<file path="src/rtl/trash_pkg.sv">
`default_nettype none
// ============================================================================
// Module      : trash_pkg
// Description : Shared types and constants for the trash CPU fetch front end.
//               fetch_state_t - fetch FSM state encoding
//               instr_word_t  - 16-bit instruction word
//               TRASH_BYTE_W  - width of the program load bus
// Revision    : 1.0 - initial release
// ============================================================================
package trash_pkg;

    localparam int TRASH_BYTE_W = 8;

    typedef enum logic [1:0] {
        IDLE  = 2'd0,
        LOAD  = 2'd1,
        FETCH = 2'd2,
        HALT  = 2'd3
    } fetch_state_t;

    typedef logic [15:0] instr_word_t;

endpackage : trash_pkg
`default_nettype wire

</file>
<file path="src/rtl/trash_prog_store.sv">
`default_nettype none
// ============================================================================
// Module      : trash_prog_store
// Description : DEPTH x 16-bit flop-based program store. One synchronous
//               write port, one asynchronous read port. Contents are not
//               reset.
// Ports       : clk    in   clock
//               we     in   write enable
//               waddr  in   write word address
//               wdata  in   write word
//               raddr  in   read word address
//               rdata  out  word at raddr (combinational)
// Revision    : 1.0 - initial release
// ============================================================================
module trash_prog_store
    import trash_pkg::*;
#(
    parameter int DEPTH = 8,
    localparam int AW = $clog2(DEPTH)
) (
    input  logic          clk,
    input  logic          we,
    input  logic [AW-1:0] waddr,
    input  instr_word_t   wdata,
    input  logic [AW-1:0] raddr,
    output instr_word_t   rdata
);

    instr_word_t mem [DEPTH];

    always_ff @(posedge clk) begin
        if (we) begin
            mem[waddr] <= wdata;
        end
    end

    assign rdata = mem[raddr];

endmodule : trash_prog_store
`default_nettype wire

</file>
<file path="src/rtl/trash_fetch_unit.sv">
`default_nettype none
// ============================================================================
// Module      : trash_fetch_unit
// Description : Trash CPU front end. Packs a byte stream from the pin bus
//               into 16-bit words in the program store (LOAD), then streams
//               words to the execution stage over valid/ready (FETCH),
//               following jump redirects and halting on a bad target or an
//               empty program.
// Ports       : clk, reset (sync, active-high)
//               load_mode, load_valid, load_byte   - program load bus
//               run                                - fetch enable (level)
//               instr_valid/instr_ready/instr/instr_pc - instruction stream
//               redirect_valid, redirect_addr      - jump from execution
//               prog_len, halted, odd_drop         - status
//               cksum                              - XOR of loaded bytes
// Config      : TRASH_LOAD_CKSUM_EN - when defined, adds the cksum port and
//               its register; otherwise both are absent.
// Revision    : 1.0 - initial release
// ============================================================================
module trash_fetch_unit
    import trash_pkg::*;
#(
    parameter int DEPTH = 8,
    localparam int AW = $clog2(DEPTH)
) (
    input  logic                    clk,
    input  logic                    reset,
    input  logic                    load_mode,
    input  logic                    load_valid,
    input  logic [TRASH_BYTE_W-1:0] load_byte,
    input  logic                    run,
    output logic                    instr_valid,
    input  logic                    instr_ready,
    output instr_word_t             instr,
    output logic [AW-1:0]           instr_pc,
    input  logic                    redirect_valid,
    input  logic [AW-1:0]           redirect_addr,
    output logic [AW:0]             prog_len,
    output logic                    halted,
    output logic                    odd_drop
`ifdef TRASH_LOAD_CKSUM_EN
    ,
    output logic [TRASH_BYTE_W-1:0] cksum
`endif
);

    localparam logic [1:0] ST_IDLE  = IDLE;
    localparam logic [1:0] ST_LOAD  = LOAD;
    localparam logic [1:0] ST_FETCH = FETCH;
    localparam logic [1:0] ST_HALT  = HALT;

    localparam logic [AW:0] LEN_FULL = (AW+1)'(DEPTH);

    logic [1:0]              state;
    logic [AW-1:0]           wr_ptr;
    logic [AW-1:0]           pc;
    logic                    phase;      // 0 = expecting low byte
    logic [TRASH_BYTE_W-1:0] lo_byte;

    logic                    enter_load;
    logic                    byte_accept;
    logic                    mem_we;
    logic                    handshake;
    logic                    redirect_ok;
    logic [AW:0]             pc_plus;
    logic [AW-1:0]           pc_inc;
    logic [AW-1:0]           rd_addr;
    instr_word_t             rd_data;

    assign enter_load  = load_mode && (state != ST_LOAD);
    assign byte_accept = (state == ST_LOAD) && load_valid;
    assign mem_we      = byte_accept && phase;
    assign handshake   = instr_valid && instr_ready;
    assign redirect_ok = ({1'b0, redirect_addr} < prog_len);

    // Sequential successor wraps back to word 0 after the last loaded word,
    // not after DEPTH-1, so short programs loop on themselves.
    assign pc_plus = {1'b0, pc} + 1'b1;
    assign pc_inc  = (pc_plus == prog_len) ? '0 : pc_plus[AW-1:0];

    // Single read port: the address is whatever word will be presented
    // next. Redirect wins over the sequential step.
    always_comb begin
        rd_addr = pc;
        if (redirect_valid) begin
            rd_addr = redirect_addr;
        end else if (handshake) begin
            rd_addr = pc_inc;
        end
    end

    trash_prog_store #(
        .DEPTH (DEPTH)
    ) u_store (
        .clk   (clk),
        .we    (mem_we),
        .waddr (wr_ptr),
        .wdata ({load_byte, lo_byte}),
        .raddr (rd_addr),
        .rdata (rd_data)
    );

    always_ff @(posedge clk) begin
        if (reset) begin
            state       <= ST_IDLE;
            instr_valid <= 1'b0;
            instr       <= '0;
            instr_pc    <= '0;
            prog_len    <= '0;
            halted      <= 1'b0;
            odd_drop    <= 1'b0;
            wr_ptr      <= '0;
            phase       <= 1'b0;
            lo_byte     <= '0;
            pc          <= '0;
        end else if (enter_load) begin
            // load_mode outranks everything outside LOAD
            state       <= ST_LOAD;
            instr_valid <= 1'b0;
            halted      <= 1'b0;
            wr_ptr      <= '0;
            prog_len    <= '0;
            phase       <= 1'b0;
            odd_drop    <= 1'b0;
        end else begin
            case (state)
                ST_IDLE: begin
                    if (run) begin
                        if (prog_len != '0) begin
                            state <= ST_FETCH;
                            pc    <= '0;
                        end else begin
                            state  <= ST_HALT;
                            halted <= 1'b1;
                        end
                    end
                end

                ST_LOAD: begin
                    if (load_valid) begin
                        phase <= ~phase;
                        if (!phase) begin
                            lo_byte <= load_byte;
                        end else begin
                            wr_ptr <= wr_ptr + 1'b1;
                            if (prog_len != LEN_FULL) begin
                                prog_len <= prog_len + 1'b1;
                            end
                        end
                    end
                    if (!load_mode) begin
                        state <= ST_IDLE;
                        // A byte accepted on the exit cycle still counts
                        // toward the pairing.
                        odd_drop <= phase ^ load_valid;
                    end
                end

                ST_FETCH: begin
                    if (redirect_valid) begin
                        if (redirect_ok) begin
                            instr       <= rd_data;
                            instr_pc    <= redirect_addr;
                            pc          <= redirect_addr;
                            instr_valid <= 1'b1;
                        end else begin
                            state       <= ST_HALT;
                            halted      <= 1'b1;
                            instr_valid <= 1'b0;
                        end
                    end else if (!instr_valid || handshake) begin
                        if (!run) begin
                            // Outstanding word has been taken; stop here.
                            state       <= ST_IDLE;
                            instr_valid <= 1'b0;
                        end else begin
                            instr       <= rd_data;
                            instr_pc    <= rd_addr;
                            pc          <= rd_addr;
                            instr_valid <= 1'b1;
                        end
                    end
                end

                ST_HALT: begin
                    instr_valid <= 1'b0;
                    halted      <= 1'b1;
                end

                default: begin
                    state <= ST_IDLE;
                end
            endcase
        end
    end

`ifdef TRASH_LOAD_CKSUM_EN
    always_ff @(posedge clk) begin
        if (reset || enter_load) begin
            cksum <= '0;
        end else if (byte_accept) begin
            cksum <= cksum ^ load_byte;
        end
    end
`endif

endmodule : trash_fetch_unit
`default_nettype wire

</file>
<file path="config.mk">
export PLATFORM = asap7
export DESIGN_NAME = trash_fetch_unit
export DESIGN_NICKNAME = d
export VERILOG_FILES = /design/src/rtl/trash_pkg.sv /design/src/rtl/trash_prog_store.sv /design/src/rtl/trash_fetch_unit.sv
export SDC_FILE = /design/constraint.sdc
export NUM_CORES = 1
export LEC_CHECK = 0
export ABC_AREA = 1
export ABC_CLOCK_PERIOD_IN_PS = 460
export BUFFER_PORTS_ARGS = -buffer_cell BUFx2_ASAP7_75t_R
export CORE_MARGIN = 1
export CORE_UTILIZATION = 47
export CORNER = TC
export DETAILED_ROUTE_END_ITERATION = 8
export GPL_TIMING_DRIVEN = 0
export PLACE_DENSITY = 0.63
export SETUP_SLACK_MARGIN = 50.0
export SYNTH_ARGS = -nofsm -noshare
export SYNTH_HDL_FRONTEND = slang
export SYNTH_SLANG_ARGS = --single-unit
</file>
<file path="constraint.sdc">
# times in ps, capacitances in fF
create_clock -name clk -period 460 [get_ports clk]
set_input_delay 92 -clock clk [delete_from_list [all_inputs] [get_ports clk]]
set_output_delay 92 -clock clk [all_outputs]
set_load 10 [all_outputs]
</file>
; ---- Word level (Yosys, flattened, before mapping)
; Memory sizes are Yosys's and may differ from the RTL's.
; Index checks and enable logic that the tools add are counted.
[word_totals]
reg_bits = 43
mem_bits_rw = 128
inputBits = 18
output_inout_bits = 26
wordCells = 106
memories = 1
[classes]
add_sub_neg = 3
n_lt_le_gt_ge = 1
n_eq_ne = 23
n_mux = 35
n_bitwise = 4
n_reduce_logical = 27
[mem_list]
columns = name, depth, word_bits, rd, rd_clocked_by_memory_dff, wr, line_no
row1 = u_store.mem, 8, 16, 1, 0, 1, trash_prog_store.sv:29  ; instr_word_t mem [DEPTH];
[ops]
columns = op, n
row1 = $mux W16, 4
row2 = $mux W3, 9
row3 = $ne A3 B3 Y1 const B, 7
row4 = $ne A4 B4 Y1 const B, 4
row5 = $mux W1, 12
row6 = $mux W2, 6
row7 = $ne A2 B2 Y1 const B, 6
row8 = $reduce_and A6 Y1, 2
row9 = $reduce_and A5 Y1, 2
row10 = $reduce_and A4 Y1, 2
row11 = $reduce_bool A2 Y1, 4
row12 = $reduce_bool A4 Y1, 2
row13 = $reduce_and A7 Y1, 1
row14 = $pmux W2 S3, 1
row15 = $pmux W3 S2, 1
row16 = $reduce_and A2 Y1, 3
row17 = $reduce_bool A3 Y1, 2
row18 = $add A3 B1 Y4 const B, 1
row19 = $add A4 B1 Y4 const B, 1
row20 = $eq A2 B2 Y1 const B, 2
row21 = $eq A4 B4 Y1, 1
row22 = $logic_and A1 B1 Y1, 4
row23 = $lt A3 B4 Y1, 1
row24 = $ne A2 B1 Y1 const B, 2
row25 = 11 further kinds, 13

; ---- Longest topological paths before layout
; Gate-level depths: netlist of the first run.
[logic_depth]
word_depth = 9
mapped_depth = 13
mapped_depth_nobuf = 10

; ---- By module
; Synthesis of the first run repeated with hierarchy kept, for this count alone.
[unflattened]
cells_unflattened = 1044
hier_area_um2 = 129.295
[by_module_without_submodules]
columns = mod, n_inst, cells_per_inst, area_per_inst_um2, seq_area_each_um2
row1 = trash_prog_store, 1, 770, 95.295, 37.325
row2 = trash_fetch_unit, 1, 274, 34.001, 12.539

; ---- Worst setup path after synthesis of the first run
; OpenSTA, ideal clock, no wires.
[synth_timing]
path_type = register to register
start = register prog_len[1]
end = register instr[0]
setup_time_ps = 21.5
t_arrival_ps = 343.9
required_time_ps = 438.5
setup_slack_ps = 94.6
path_stages_with_launch = 12
path_buffers = 1
synth_period_minus_slack_ps = 365.4
path_cell_list = DFFHQNx1 > INVx1 > NAND2x1 > AOI21x1 > NAND2x1 > OAI21x1 > AOI21x1 > BUFx6f > AOI21x1 > OAI21x1 > AOI21x1 > AOI21x1
[synth_between]
elab_chain_cells = 8
word_cells_on_any_way = 12
cone_classes = order compare: 1 / eq/ne: 2 / mux: 7 / reduce/logical: 1 / memory: 1
[synth_lines]
columns = item, line_no
row1 = start: declaration, trash_fetch_unit.sv:38  ; output logic [AW:0] prog_len,
row2 = start signal: assignment, trash_fetch_unit.sv:147  ; prog_len <= prog_len + 1'b1;
row3 = $eq A4 B4 Y1, trash_fetch_unit.sv:79  ; assign pc_inc = (pc_plus == prog_len) ? '0 : pc_plus[AW-1:0];
row4 = $mux W3, trash_fetch_unit.sv:79
row5 = $mux W3, trash_fetch_unit.sv:87  ; end else if (handshake) begin
row6 = $mux W3, trash_fetch_unit.sv:85  ; if (redirect_valid) begin
row7 = $mem_v2 Z8 W16, n/a
row8 = $mux W16, trash_fetch_unit.sv:172  ; if (!run) begin
row9 = $mux W16, trash_fetch_unit.sv:171  ; end else if (!instr_valid || handshake) begin
row10 = $mux W16, trash_fetch_unit.sv:160  ; if (redirect_valid) begin
row11 = end signal: assignment, trash_fetch_unit.sv:162  ; instr <= rd_data;
row12 = end signal: assignment, trash_fetch_unit.sv:177  ; instr <= rd_data;
row13 = end: declaration, trash_fetch_unit.sv:34  ; output instr_word_t instr,
; Parallel ways exist; a longest one is shown, timed or not. The select of a mux whose other input is x is not followed.
; A chain may end at the register's enable or synchronous reset.

; ---- Final worst setup path of the first run
[layout_timing]
start = register pc[0]
end = register instr[14]
[layout_between]
elab_chain_cells = 9
word_cells_on_any_way = 10
cone_classes = add/sub: 1 / eq/ne: 1 / mux: 7 / memory: 1
[layout_lines]
columns = item, line_no
row1 = start: declaration, trash_fetch_unit.sv:56  ; logic [AW-1:0] pc;
row2 = start signal: assignment, trash_fetch_unit.sv:164  ; pc <= redirect_addr;
row3 = start signal: assignment, trash_fetch_unit.sv:179  ; pc <= rd_addr;
row4 = $add A3 B1 Y4, trash_fetch_unit.sv:78  ; assign pc_plus = {1'b0, pc} + 1'b1;
row5 = $eq A4 B4 Y1, trash_fetch_unit.sv:79
row6 = $mux W3, trash_fetch_unit.sv:79
row7 = $mux W3 (*), trash_fetch_unit.sv:87
row8 = $mux W3 (*), trash_fetch_unit.sv:85
row9 = $mem_v2 Z8 W16 (*), n/a
row10 = $mux W16, trash_fetch_unit.sv:172
row11 = $mux W16, trash_fetch_unit.sv:171
row12 = $mux W16 (*), trash_fetch_unit.sv:160
; Every way passes the cells marked *; elsewhere a longest branch is shown, timed or not. The select of a mux whose other input is x is not followed.

==> results of run 1 <==
[cells by family after synthesis]
family / count (synthesis) / share of synthesized area (%)
compound gates: 343 / 28.2
xor+xnor: 6 / 0.777
buf+inv: 230 / 10.7
simple gates: 294 / 20.7
flops: 171 / 39.7
[state kept, by name, summed over array words and instances (netlist names)]
signal       flops
pc               3
phase            1
odd_drop         1
instr           16
u_store.mem    128
halted           1
instr_valid      1
prog_len         4
wr_ptr           3
state            2
instr_pc         3
lo_byte          8
[layer usage]
layer | share of wire, % | up-vias | track usage [%]
M6 | 0 | 0 | 0
M4 | 6.8 | 42 | 2.29
M3 | 49 | 394 | 21.1
M1 | - | 3398 | -
M2 | 43 | 4763 | 25.6
M7 | 0 | - | 0
M5 | 1.1 | 0 | 1.59
[power breakdown]
part	switching (mW)	internal (mW)
sequential	0.0140	0.475
clock	0.189	0.226
combinational	0.0960	0.0585
[worst max-delay path, cell delays in order, from the launching register on]
cell and delay, ps:
DFFHQNx1_ASAP7_75t_R 55, BUFx6f_ASAP7_75t_R 26, NOR2x2_ASAP7_75t_R 18, XOR2x1_ASAP7_75t_R 33, NAND2x2_ASAP7_75t_R 14, AOI21x1_ASAP7_75t_R 19
AOI21x1_ASAP7_75t_R 13, OAI21x1_ASAP7_75t_R 62, BUFx6f_ASAP7_75t_R 44, NAND2x1_ASAP7_75t_R 13, AOI21x1_ASAP7_75t_R 22, OAI21x1_ASAP7_75t_R 16
AOI21x1_ASAP7_75t_R 13
[metrics by stage]
step / utilization, % / power, mW
after global placement: 49.8 / 0.659
after floorplan: - / 0.633
after global routing: 52.3 / 1.08
after detailed placement: 49.8 / 0.660
after CTS: 52.3 / 1.06
final: 52.3 / 1.06
[cells in the final DEF, fill, tap and decap left out, types with 2 or more instances in the layout]
master                    Yosys  routed
BUFx24_ASAP7_75t_R            0       2
AO21x1_ASAP7_75t_R          150     150
INVx2_ASAP7_75t_R             2       2
AND3x1_ASAP7_75t_R           16      16
INVx3_ASAP7_75t_R             1       2
INVx1_ASAP7_75t_R           164     164
OA21x2_ASAP7_75t_R           21      21
AOI21x1_ASAP7_75t_R         108     108
CKINVDCx5p33_ASAP7_75t_R      0       3
BUFx6f_ASAP7_75t_R           13      13
NAND2x1_ASAP7_75t_R          58      58
DFFHQNx1_ASAP7_75t_R        171     171
BUFx4f_ASAP7_75t_R            3       5
BUFx4_ASAP7_75t_R             2       3
AO32x1_ASAP7_75t_R            2       2
NOR2x1_ASAP7_75t_R          177     177
INVx5_ASAP7_75t_R             0       4
BUFx10_ASAP7_75t_R            0      17
AND3x2_ASAP7_75t_R            3       3
INVx6_ASAP7_75t_R             1       2
OR3x1_ASAP7_75t_R             5       5
OA211x2_ASAP7_75t_R           3       3
BUFx3_ASAP7_75t_R            15      15
AND2x2_ASAP7_75t_R           30      30
BUFx2_ASAP7_75t_R            28      62
XOR2x2_ASAP7_75t_R            4       4
OAI21x1_ASAP7_75t_R          57      57
[layout make-up]
cell class / instances / area [µm²] / area share [%]
multi-input cells: 643 / 62.4 / 45.1
flip-flops and latches: 171 / 49.9 / 36.1
inverters: 168 / 7.48 / 5.41
plain buffers: 62 / 5.92 / 4.28
clock buffers: 22 / 4.68 / 3.39
well taps: 120 / 3.50 / 2.53
repair buffers: 34 / 2.48 / 1.79
clock inverters: 10 / 1.91 / 1.38
[how the worst max path moves through the flow]
stage                              start        end  slack [ps]  depth (start not counted)
after detailed placement  redirect_valid   instr[6]          44                         12
after CTS                          pc[0]  instr[10]          88                         12
after global placement    redirect_valid   instr[6]          43                         12
after global routing            state[0]   instr[7]          71                         10
after floorplan              prog_len[1]   instr[0]          95                         11
final                              pc[0]  instr[14]          84                         12
==> summary.md, run 1 <==
The flow ran to the end, and the final reports show no timing, DRC or antenna violations. The tools report the worst hold path startpoint as load_mode. The tools report the number of slew-limit violations in the final report as 0. Gates resized during post-CTS repair numbered 0. The area growth from synthesis to layout is 10.0%.

The run gives 264 µm² as the area of the core. TritonCTS built the clock tree. The logs give 132 µm² for the placed standard-cell area and 7453 for the number of global-route vias before repair. In this run, the number of DRC markers left after iteration 0 of detailed routing was 133. No sink is reached through more buffers than the 2 on the longest clock path.

The post-synthesis average cell area is 0.120 µm². The share of layout cells above drive strength 1 is 17.7%. For the count of vias placed by the detailed router, the log shows 8597. Dividing the final minimum period by the clock period gives 81.7%. Summed over all layers, the global routing overflow is 0.

Global routing consumed, over all layers together, 10.4% of the routing resources. The data arrival time at the worst-slack endpoint is 445 ps, and the total inserted antenna cells is 0. The run gives 1198 as the post-placement cell count.

The worst setup path is captured at a register. Kind of critical path: reg -> reg. The worst register-to-register path has a setup slack of 84 ps. Entering global routing, the biggest net connects 17 pins. The finished layout holds 1230 standard cells, fillers aside. The number of cells traversed by the worst hold path works out to 3. The power density over cell area is 7660 nW/µm². The routed design has 2.90 mm of wire. After synthesis the cells add up to 126 µm².

The number of buffers added on ports works out to 34. The path with the worst hold slack has its endpoint at odd_drop. The endpoint of the worst-slack reg-to-reg timing path was instr[14].

Detailed placement ended at an HPWL of 2.09 mm. Synthesis produced 1044 cells. Setup repair after global routing left no endpoint under its margin. The number of hold buffers added after CTS was 0. In this run the clock root is driven by a BUFx4_ASAP7_75t_R.

The number of nets with antenna violations after detailed routing came out at 0. The worst clock skew is 6.61 ps. VDD sags by at most 2720 µV.

The weighted congestion reported at the end of routability-driven placement was 0.583. Along the worst path, the maximum fanout reaches 10. Measured along the y axis, the die boundary spans 18.4 µm.

Setup violations remaining at the end of the flow were counted as 0. After detailed routing, the number of vias per cell comes to 6.99. For the detailed-routed wire length on M4, the log shows 198 µm. The worst pin sits at a relative slew slack of 59.1%. The total clock buffers created by CTS came out at 17. The flop and latch count out of synthesis came out at 171. The startpoint identified for the worst register-to-register timing path is pc[0]. The clock reaches the later pin of the worst-skew pair after 88 ps. The biggest area contributor in the post-synthesis netlist is DFFHQNx1_ASAP7_75t_R. Die outline width: 18.4 µm. The analysis attributes to cell leakage a power of 129 nW. The run gives 33 as the number of unique standard cell types used by synthesis. Flip-flop cell with the highest count after synthesis: DFFHQNx1_ASAP7_75t_R. Dominant cell by count in the synthesized netlist: NOR2x1_ASAP7_75t_R.

Sorting the synthesized cells by area gives the leading types as DFFHQNx1_ASAP7_75t_R (40%), NOR2x1_ASAP7_75t_R (12%), AO21x1_ASAP7_75t_R (10%). The logs give 530 ps for the required time of the critical path and 1 for the warning count from the yosys run. Wire segments on M3 add up to 1.42 mm in the final route.

The share of synthesized registers carrying an async set or reset works out to 0%. STA classifies the critical path startpoint as a register. The global-route wire length before repair was 4.28 mm; the number of placement rows was 60. The number of post-CTS setup repair buffers came out at 0. Max-capacitance violation count: 0. The die area was 337 µm². Summed over its instances, the top area cell type makes up 39.7% of the synthesized netlist area. For the pin with the worst max-slew slack, the measured transition is 131 ps. After routing the design area is 138 µm². For the net count reported at finish, the log shows 1115. The worst register-to-register path has a depth of 12. The run gives 0 as the final hold violation count. The commonest cells after synthesis are NOR2x1_ASAP7_75t_R (177), DFFHQNx1_ASAP7_75t_R (171), INVx1_ASAP7_75t_R (164), AO21x1_ASAP7_75t_R (150), AOI21x1_ASAP7_75t_R (108). Once the floorplan was initialized, standard cells occupied 47.6% of the core. The post-placement setup slack is 43.5 ps, and the number of nets produced by synthesis is 1062. Counting every sink on the clock net gives 171. The sequential element share of the synthesized area was 39.7%.

The logs give 84.1 ps for the setup slack after layout and 0 ps for the total negative slack for setup checks. Final hold analysis gives a worst-case slack of 38.8 ps. In the final routing, the length of wire on M2 measures 1.24 mm. The first-pass iteration count of the detailed router is 4. In this run the worst hold path is classified as in -> reg. Final routed DRC violation total: 0. The logs give 44 for the number of top-level design ports and 4 for the H-tree depth. The detail-routed net length per standard cell was 2.36 µm.

The highest achievable clock rate is 2660 MHz. After clock tree synthesis, the clock-pin slew on the worst setup and hold paths is 20 ps. The layout has 1515 filler cells. The time the worst path needs with I/O delays and setup came out at 376 ps.
No activity file was read; power rests on OpenSTA's default activity.
==> run 2, diff against run 1 <==
--- a/config.mk
+++ b/config.mk
@@ -5,15 +5,15 @@
 export SDC_FILE = /design/constraint.sdc
 export NUM_CORES = 1
 export LEC_CHECK = 0
-export ABC_AREA = 1
-export ABC_CLOCK_PERIOD_IN_PS = 460
+export ABC_AREA = 0
+export ABC_CLOCK_PERIOD_IN_PS = 319
 export BUFFER_PORTS_ARGS = -buffer_cell BUFx2_ASAP7_75t_R
 export CORE_MARGIN = 1
 export CORE_UTILIZATION = 47
 export CORNER = TC
 export DETAILED_ROUTE_END_ITERATION = 8
 export GPL_TIMING_DRIVEN = 0
-export PLACE_DENSITY = 0.63
+export PLACE_DENSITY = 0.65
 export SETUP_SLACK_MARGIN = 50.0
 export SYNTH_ARGS = -nofsm -noshare
 export SYNTH_HDL_FRONTEND = slang
==> constraint.sdc (replaced) <==
# times in ps, capacitances in fF
create_clock -name clk -period 319 [get_ports clk]
set_input_delay 63.8 -clock clk [delete_from_list [all_inputs] [get_ports clk]]
set_output_delay 63.8 -clock clk [all_outputs]
set_load 10 [all_outputs]
==> run 2 against run 1 <==
  * The flow now finishes with violations (negative setup slack)
  * Largest power group unchanged
  * Count of clock-buffer cells in the layout rose by 5
  * Critical endpoint is now instr[6]
  * Clock power rose by 38%
  * Power rose by 40%
  * Routed wire length rose by 11%
  * Non-clock buffer count rose by 105
  * Area after synthesis fell by 3.5%
  * Critical path depth fell by 2
  * Final cell count fell by 5.0%
  * Design area rose by 11%
  * Combinational power rose by 21%
==> summary.md, run 2 <==
The run finished, with violations left. The final reports fail on negative setup slack. The tightest min-delay check is of the in -> reg type.

The detailed-routed wire length on M4 came out at 304 µm. Summed over all instances, the cell type with the most area after synthesis is DFFHQNx1_ASAP7_75t_R. The detailed-route wire length is 3.23 mm.

In this run the critical register-to-register path is captured at instr[6]. The setup slack after layout is -44.0 ps, and the max-capacitance violation count is 0. The number of slew-limit violations in the final report was 0. After synthesis, flip-flops and latches occupy 41.1% of the total area.

The clock slew at the register clock pins of the worst setup and hold paths was 20 ps; the first-pass iteration count of the detailed router was 4. Measured against its own limit, the worst slew margin works out to 75.6%. The core region is 255 µm².

In the final timing run, aggregate negative setup slack is -707 ps. The post-route M2 wirelength was 1.26 mm; the cell count of the worst reg-to-reg path was 10. The largest single stage delay on the critical path is 59 ps. VDD sags by at most 3760 µV.

The floorplan has 59 rows. The final cycle utilization of the critical path is 114%. During I/O placement, the number of pins put on the boundary was 44.

Sorting the synthesized cells by area gives the leading types as DFFHQNx1_ASAP7_75t_R (41%), AOI21x1_ASAP7_75t_R (9.7%), OA21x2_ASAP7_75t_R (6.2%). Top routing layer in use: M6. The number of buffers added on ports is 33. 0 antenna diodes ended up in the layout. From left edge to right edge, the die measures 18.1 µm. For this run, design rule violations remaining after detail routing come to 0. The insertion delay of the later-clocked pin in the worst-skew pair came out at 87 ps. The final design utilization was 60.0%; the time the worst path needs with I/O delays and setup was 363 ps. By count the netlist is led by DFFHQNx1_ASAP7_75t_R (171), AOI21x1_ASAP7_75t_R (101), AND2x2_ASAP7_75t_R (83), BUFx2_ASAP7_75t_R (76), OA21x2_ASAP7_75t_R (74).

Detailed routing placed a total of 1.63 mm of wire on M3. Leaving out fill and tap cells, the most frequent cell in the layout is DFFHQNx1_ASAP7_75t_R. The cell occurring most often along the worst timing path was OA21x2_ASAP7_75t_R. The worst register-to-register path begins at pc[1]. The setup path with the least slack is of type reg -> reg. Die area: 326 µm². For the number of unique standard cell types used by synthesis, the log shows 29. In the routed layout, each cell is associated on average with a via count of 7.76.

The final setup violation count was 21; the number of nets with antenna violations after detailed routing was 0. Capturing element type of the critical path: a register. The number of flip-flops under the largest register name came out at 128. The power density over cell area was 9690 nW/µm². At the pin with the least slew margin, the transition time is 78.1 ps. The cell chosen for the clock root is BUFx4_ASAP7_75t_R. The top cell types in the final layout, fill and taps aside, are DFFHQNx1_ASAP7_75t_R (170), AOI21x1_ASAP7_75t_R (101), BUFx2_ASAP7_75t_R (82), BUFx6f_ASAP7_75t_R (78), OA21x2_ASAP7_75t_R (74). In the final layout, the registers with the most flip-flops are u_store.mem x128, instr x16, lo_byte x8.

For this block, the via count after detailed routing is 9068. After the first detailed-routing iteration, the DRC count stood at 195. Setup repair after global routing could not meet its margin everywhere. The share of layout cells above drive strength 1 came out at 49.5%. In this run the most critical hold path is launched from load_byte[4]. The final hold violation count was 0.

The cell count after synthesis came out at 900. Clock skew on the completed layout was measured at 6.72 ps. The tools report the number of global-route vias before repair as 7871. Dividing the detail-routed wire length by the instance count gives 2.77 µm. Relative to the synthesized area, the layout overhead comes to 26.0%.

After synthesis, the largest area contributor takes up 41.1% of total cell area. The total grt overflow is 0, and the data arrival time at the worst-slack endpoint is 437 ps. The worst setup path is launched from a register.

When the netlist entered floorplanning its net count stood at 918. The logs give 17 for the largest net degree at the start of global routing and 11.8% for the overall fraction of global-route tracks in use. The net count reported at finish is 1055, and the placed wire-length estimate after detailed placement is 2.06 mm. The warning count from the yosys run was 1.

The die extent in y is 18.1 µm, and the H-tree depth is 4. The count of filler cells inserted in the layout is 1319, and the maximum fanout count along the critical path is 10. The clock passes through at most 2 buffers. The tools report the synthesized area as 121 µm².

The first global-routing pass estimated 4.61 mm of wire. The total clock buffers created by CTS was 17. For this run, the top clock speed supported by timing is 2750 MHz. The slowest stage of the critical path is the OR4x2_ASAP7_75t_R cell.

Among all cell types in the netlist, the one instantiated most often is DFFHQNx1_ASAP7_75t_R. TritonCTS built the clock tree. The worst register-to-register path has a setup slack of -44 ps. The capture endpoint of the worst hold path is u_store.mem[0][12].

Summed over all cells, the static leakage comes to 180 nW. Ranked by flip-flop count, first place goes to u_store.mem. Traced cell by cell, the critical path runs through BUFx6f > XNOR2x1 > AND4x1 > AOI21x1 > OR4x2 > BUFx2 > AND3x1 > AOI211x1 > OA21x2 > OA21x2.

The number of cells traversed by the worst hold path was 2; the post-synthesis average cell area was 0.135 µm². The number of clock sinks came out at 171. The flop and latch count out of synthesis works out to 171. For this run, asynchronously set or reset flops after synthesis account for 0%. The congestion estimate from routability-driven global placement came to 0.581. Once the floorplan was initialized, standard cells occupied 47.6% of the core. The tools report the required time of the critical path as 393 ps. The flip-flop cell with the highest count after synthesis was DFFHQNx1_ASAP7_75t_R.
-- run 2: layout make-up --
class	count	area (µm²)	share of cell area, %
Sequential cell	171	49.9	32.7
Clock inverter	5	0.700	0.458
Tap cell	118	3.44	2.25
Multi-Input combinational cell	604	68.6	44.9
Timing Repair Buffer	117	13.7	8.96
Inverter	42	2.03	1.33
Buffer	84	9.45	6.19
Clock buffer	27	4.99	3.26
-- run 2: worst max-delay path by stage --
| stage | slack, ps | cells after the start | end | start |
|---|---|---|---|---|
| 2_1_floorplan | -21 | 9 | instr[0] | prog_len[0] |
| 3_3_place_gp | -78 | 9 | instr[3] | redirect_addr[1] |
| 3_5_place_dp | -84 | 9 | instr[3] | redirect_addr[1] |
| 4_1_cts | -42 | 10 | instr[3] | pc[1] |
| 5_1_grt | -53 | 10 | instr[6] | pc[1] |
| 6_report | -44 | 10 | instr[6] | pc[1] |
-- run 2: power breakdown --
group / internal (mW) / total [mW] / switching, mW
combinational: 0.0933 / 0.187 / 0.0939
sequential: 0.689 / 0.719 / 0.0295
clock: 0.325 / 0.574 / 0.250
-- run 2: metal layers --
layer / vias up / track usage (%)
M7: - / 0
M6: 0 / 0
M5: 5 / 1.94
M4: 40 / 3.12
M3: 507 / 24.1
M2: 5127 / 28.0
M1: 3389 / -
-- run 2: timing repair --
| item | in CTS | in global routing |
|---|---|---|
| hold endpoints to repair | 0 | 1 |
| hold buffers | 0 | 1 |
| setup buffers | 45 | 19 |
| cloned | 14 | 6 |
| endpoints found under the setup margin | 165 | 162 |
| resized for setup | 132 | 70 |
| pin swaps | 30 | 19 |
-- run 2: stage by stage --
| stage | area (µm²) | hold WS, ps | total power [mW] | setup WS, ps | cells |
|---|---|---|---|---|---|
| after floorplan | 124 | 50.3 | 0.881 | -21.2 | 900 |
| after global placement | 130 | 51.4 | 0.906 | -78.0 | 1051 |
| after detailed placement | 130 | 52.0 | 0.908 | -83.5 | 1051 |
| after CTS | 147 | 3.04 | 1.47 | -41.9 | 1142 |
| after global routing | 153 | 10.4 | 1.51 | -52.5 | 1168 |
| final | 153 | 13.7 | 1.48 | -44.0 | 1168 |
-- run 2: worst max-delay path: cells and delay by family (launching register included) --
kind            cells  cell delay (ps)
compound gates      4               82
xor+xnor            1               21
buf+inv             2               66
flops               1               55
simple gates        3              119
-- run 2: cells by family (layout without fill, tap and decap cells) --
| logic type | Yosys count | after routing | synth area share, % |
|---|---|---|---|
| simple gates | 278 | 279 | 20.4 |
| compound gates | 319 | 319 | 30.6 |
| buf+inv | 126 | 275 | 6.98 |
| xor+xnor | 6 | 6 | 0.806 |
| flops | 171 | 171 | 41.1 |
==> run 3, diff against run 2 <==
--- a/config.mk
+++ b/config.mk
@@ -14,6 +14,7 @@
 export DETAILED_ROUTE_END_ITERATION = 8
 export GPL_TIMING_DRIVEN = 0
 export PLACE_DENSITY = 0.65
+export REMOVE_ABC_BUFFERS = 1
 export SETUP_SLACK_MARGIN = 50.0
 export SYNTH_ARGS = -nofsm -noshare
 export SYNTH_HDL_FRONTEND = slang
==> run 3 against run 2 <==
  * The run still ends with negative setup slack unresolved
  * Register-to-register slack worse by 15 ps
  * Utilization is 0.60 points lower
  * Die area did not move
  * Global-route usage up 0.79 points
==> summary.md, run 3 (same netlist as run 2, synthesis figures left out) <==
The run finished, with violations left. The checks that failed: negative setup slack. The H-tree depth is 4, and the number of global-route vias before repair is 8096. The largest net degree at the start of global routing was 28. The share of layout cells above drive strength 1 was 46.8%; the max-capacitance violation count was 0. The maximum fanout count along the critical path was 7. The tools report the number of top-level design ports as 44. The routed layout has 9402 vias. Global routing used 12.5% of the available tracks across all layers. After detailed routing, the number of remaining DRC violations is 0.

For the insertion delay of the later-clocked pin in the worst-skew pair, the log shows 89 ps. The initial utilization of the core area, before any placement, comes to 47.6%. From synthesis to final layout, the design area changed by 24.8%. The final hold violation count was 0. The detail-routed net length per standard cell was 2.97 µm; the first-pass iteration count of the detailed router was 5. Clock slew at the register clock pins of the worst setup and hold paths: 19 ps. Worst max-slew margin expressed relative to the limit: 28.8%. TritonCTS built the clock tree. For the worst setup path, the data arrival time is 456 ps. More flip-flops sit in one register than any other, and that register is u_store.mem. The final cycle utilization of the critical path came out at 118%. The multi-input combinational cells in the finished layout cover a total of 70.1 µm².

Counting along the longest clock path gives a buffer depth of 2. The overall power of the completed layout was 1.59 mW; the number of placement rows was 59. The repair_antennas step left the layout with diodes totalling 0. The detailed-route wire length was 3.42 mm; the highest achievable clock rate was 2650 MHz. The logs give -225 ps for the post-placement setup slack and 50.0 µm² for the area taken by flip-flops and latches. The tools report the number of nets with antenna violations after detailed routing as 0. The most common cell after layout, fill and taps aside is DFFHQNx1_ASAP7_75t_R.

The required time of the critical path was 397 ps. The worst clock skew came out at 8.91 ps. The HPWL after detailed placement is 1.52 mm. STA classifies the critical path endpoint as a register. The number of cells on the worst reg-to-reg path is 9. Dividing the detail-routed via count by the number of cells gives 8.16. The die area is 326 µm².

The worst min-delay path category was in -> reg. The number of cells traversed by the worst hold path is 3. The final setup violation count came out at 22. Excluding fillers, the count of instances in the completed layout stands at 1152. The die extent in y works out to 18.1 µm. From left edge to right edge, the die measures 18.1 µm.

The logs give 0 for the number of slew-limit violations in the final report and 1039 for the net count reported at finish. The area of the core was 255 µm². The tools report the total clock buffers created by CTS as 17.

At the end of routability-driven placement, the weighted congestion stood at 0.542. The worst-case IR drop observed on VDD is 5140 µV. At the pin with the least slew margin, the transition time is 228 ps. For the global-route wire length before repair, the log shows 4.86 mm. For the post-placement cell count, the log shows 983.

By startpoint and endpoint, the worst setup path is classified as reg -> reg. STA classifies the critical path startpoint as a register. Power spread over the standard cell area amounts to 10500 nW/µm².

In the layout the commonest cells are DFFHQNx1_ASAP7_75t_R (162), AOI21x1_ASAP7_75t_R (101), OA21x2_ASAP7_75t_R (74), BUFx6f_ASAP7_75t_R (63), AND3x1_ASAP7_75t_R (48). In this run, the number of DRC markers left after iteration 0 of detailed routing was 177. The largest registers in the layout are u_store.mem x128, instr x16, lo_byte x8. Setup repair after global routing could not meet its margin everywhere. Clock tree synthesis selected as its root buffer the cell BUFx4_ASAP7_75t_R. Counting every sink on the clock net gives 171. After filler insertion, the fill cell instance count of the layout stands at 1219. The time the worst path needs with I/O delays and setup was 378 ps.

The leakage power total is 173 nW, and the number of buffers added on ports is 43. The run gives 0 as the total grt overflow. The run gives -58.8 ps as the setup slack after layout.

The number of flip-flops under the largest register name was 128.
## run 3: path summary, 6_finish.rpt
check                                  startpoint                end  slack (ps)
worst max-delay path                  prog_len[1]           instr[6]         -59
worst min-delay path                    load_mode           state[1]           7
worst max register to register        prog_len[1]           instr[6]         -59
worst min register to register  u_store.mem[1][7]  u_store.mem[1][7]          52
## run 3: report_power, final
part	total [mW]	internal (mW)	switching, mW
clock	0.686	0.423	0.263
combinational	0.181	0.0952	0.0860
sequential	0.725	0.689	0.0363
total	1.59	1.21	0.386
## run 3: cell type report
type | count | share of cell area (%)
clock inverters | 6 | 0.386
repair buffers | 161 | 12.5
multi-input cells | 628 | 46.3
inverters | 42 | 1.36
well taps | 118 | 2.28
flip-flops and latches | 171 | 33.1
clock buffers | 26 | 4.10
## run 3: worst max-delay path, stage by stage (launching register included)
cell	delay (ps)
DFFHQNx2_ASAP7_75t_R	70
XNOR2x1_ASAP7_75t_R	29
AND4x1_ASAP7_75t_R	36
AOI21x1_ASAP7_75t_R	19
OR4x2_ASAP7_75t_R	64
NAND2x2_ASAP7_75t_R	39
BUFx6f_ASAP7_75t_R	30
AOI211x1_ASAP7_75t_R	21
OA21x2_ASAP7_75t_R	30
OA21x2_ASAP7_75t_R	23
## run 3: routing by layer
layer  global-route usage (%)  wire (µm)  up-vias
M1                          -          -     3403
M7                          0          0        -
M5                       4.20        168        2
M4                       3.90        435      127
M2                       27.4       1130     5203
M6                          0          3        0
M3                       25.8       1680      667
## run 3: stage by stage
stage               util (%)  instance area (µm²)  hold slack [ps]  setup TNS (ps)
floorplan                  -                  115             50.4           -9440
global placement        47.6                  121             51.5          -18642
detailed placement      48.0                  122             52.1          -16301
CTS                     57.6                  147             1.95            -673
global route            59.4                  151             3.76           -1038
finish                  59.4                  151             7.07            -934
## run 3: what timing repair did
item | CTS | global route
endpoints found under the hold margin | 0 | 3
setup endpoints to repair | 172 | 157
setup buffers | 89 | 19
pin swaps | 66 | 36
cloned | 27 | 1
gates resized for setup | 136 | 48
hold buffers | 0 | 1
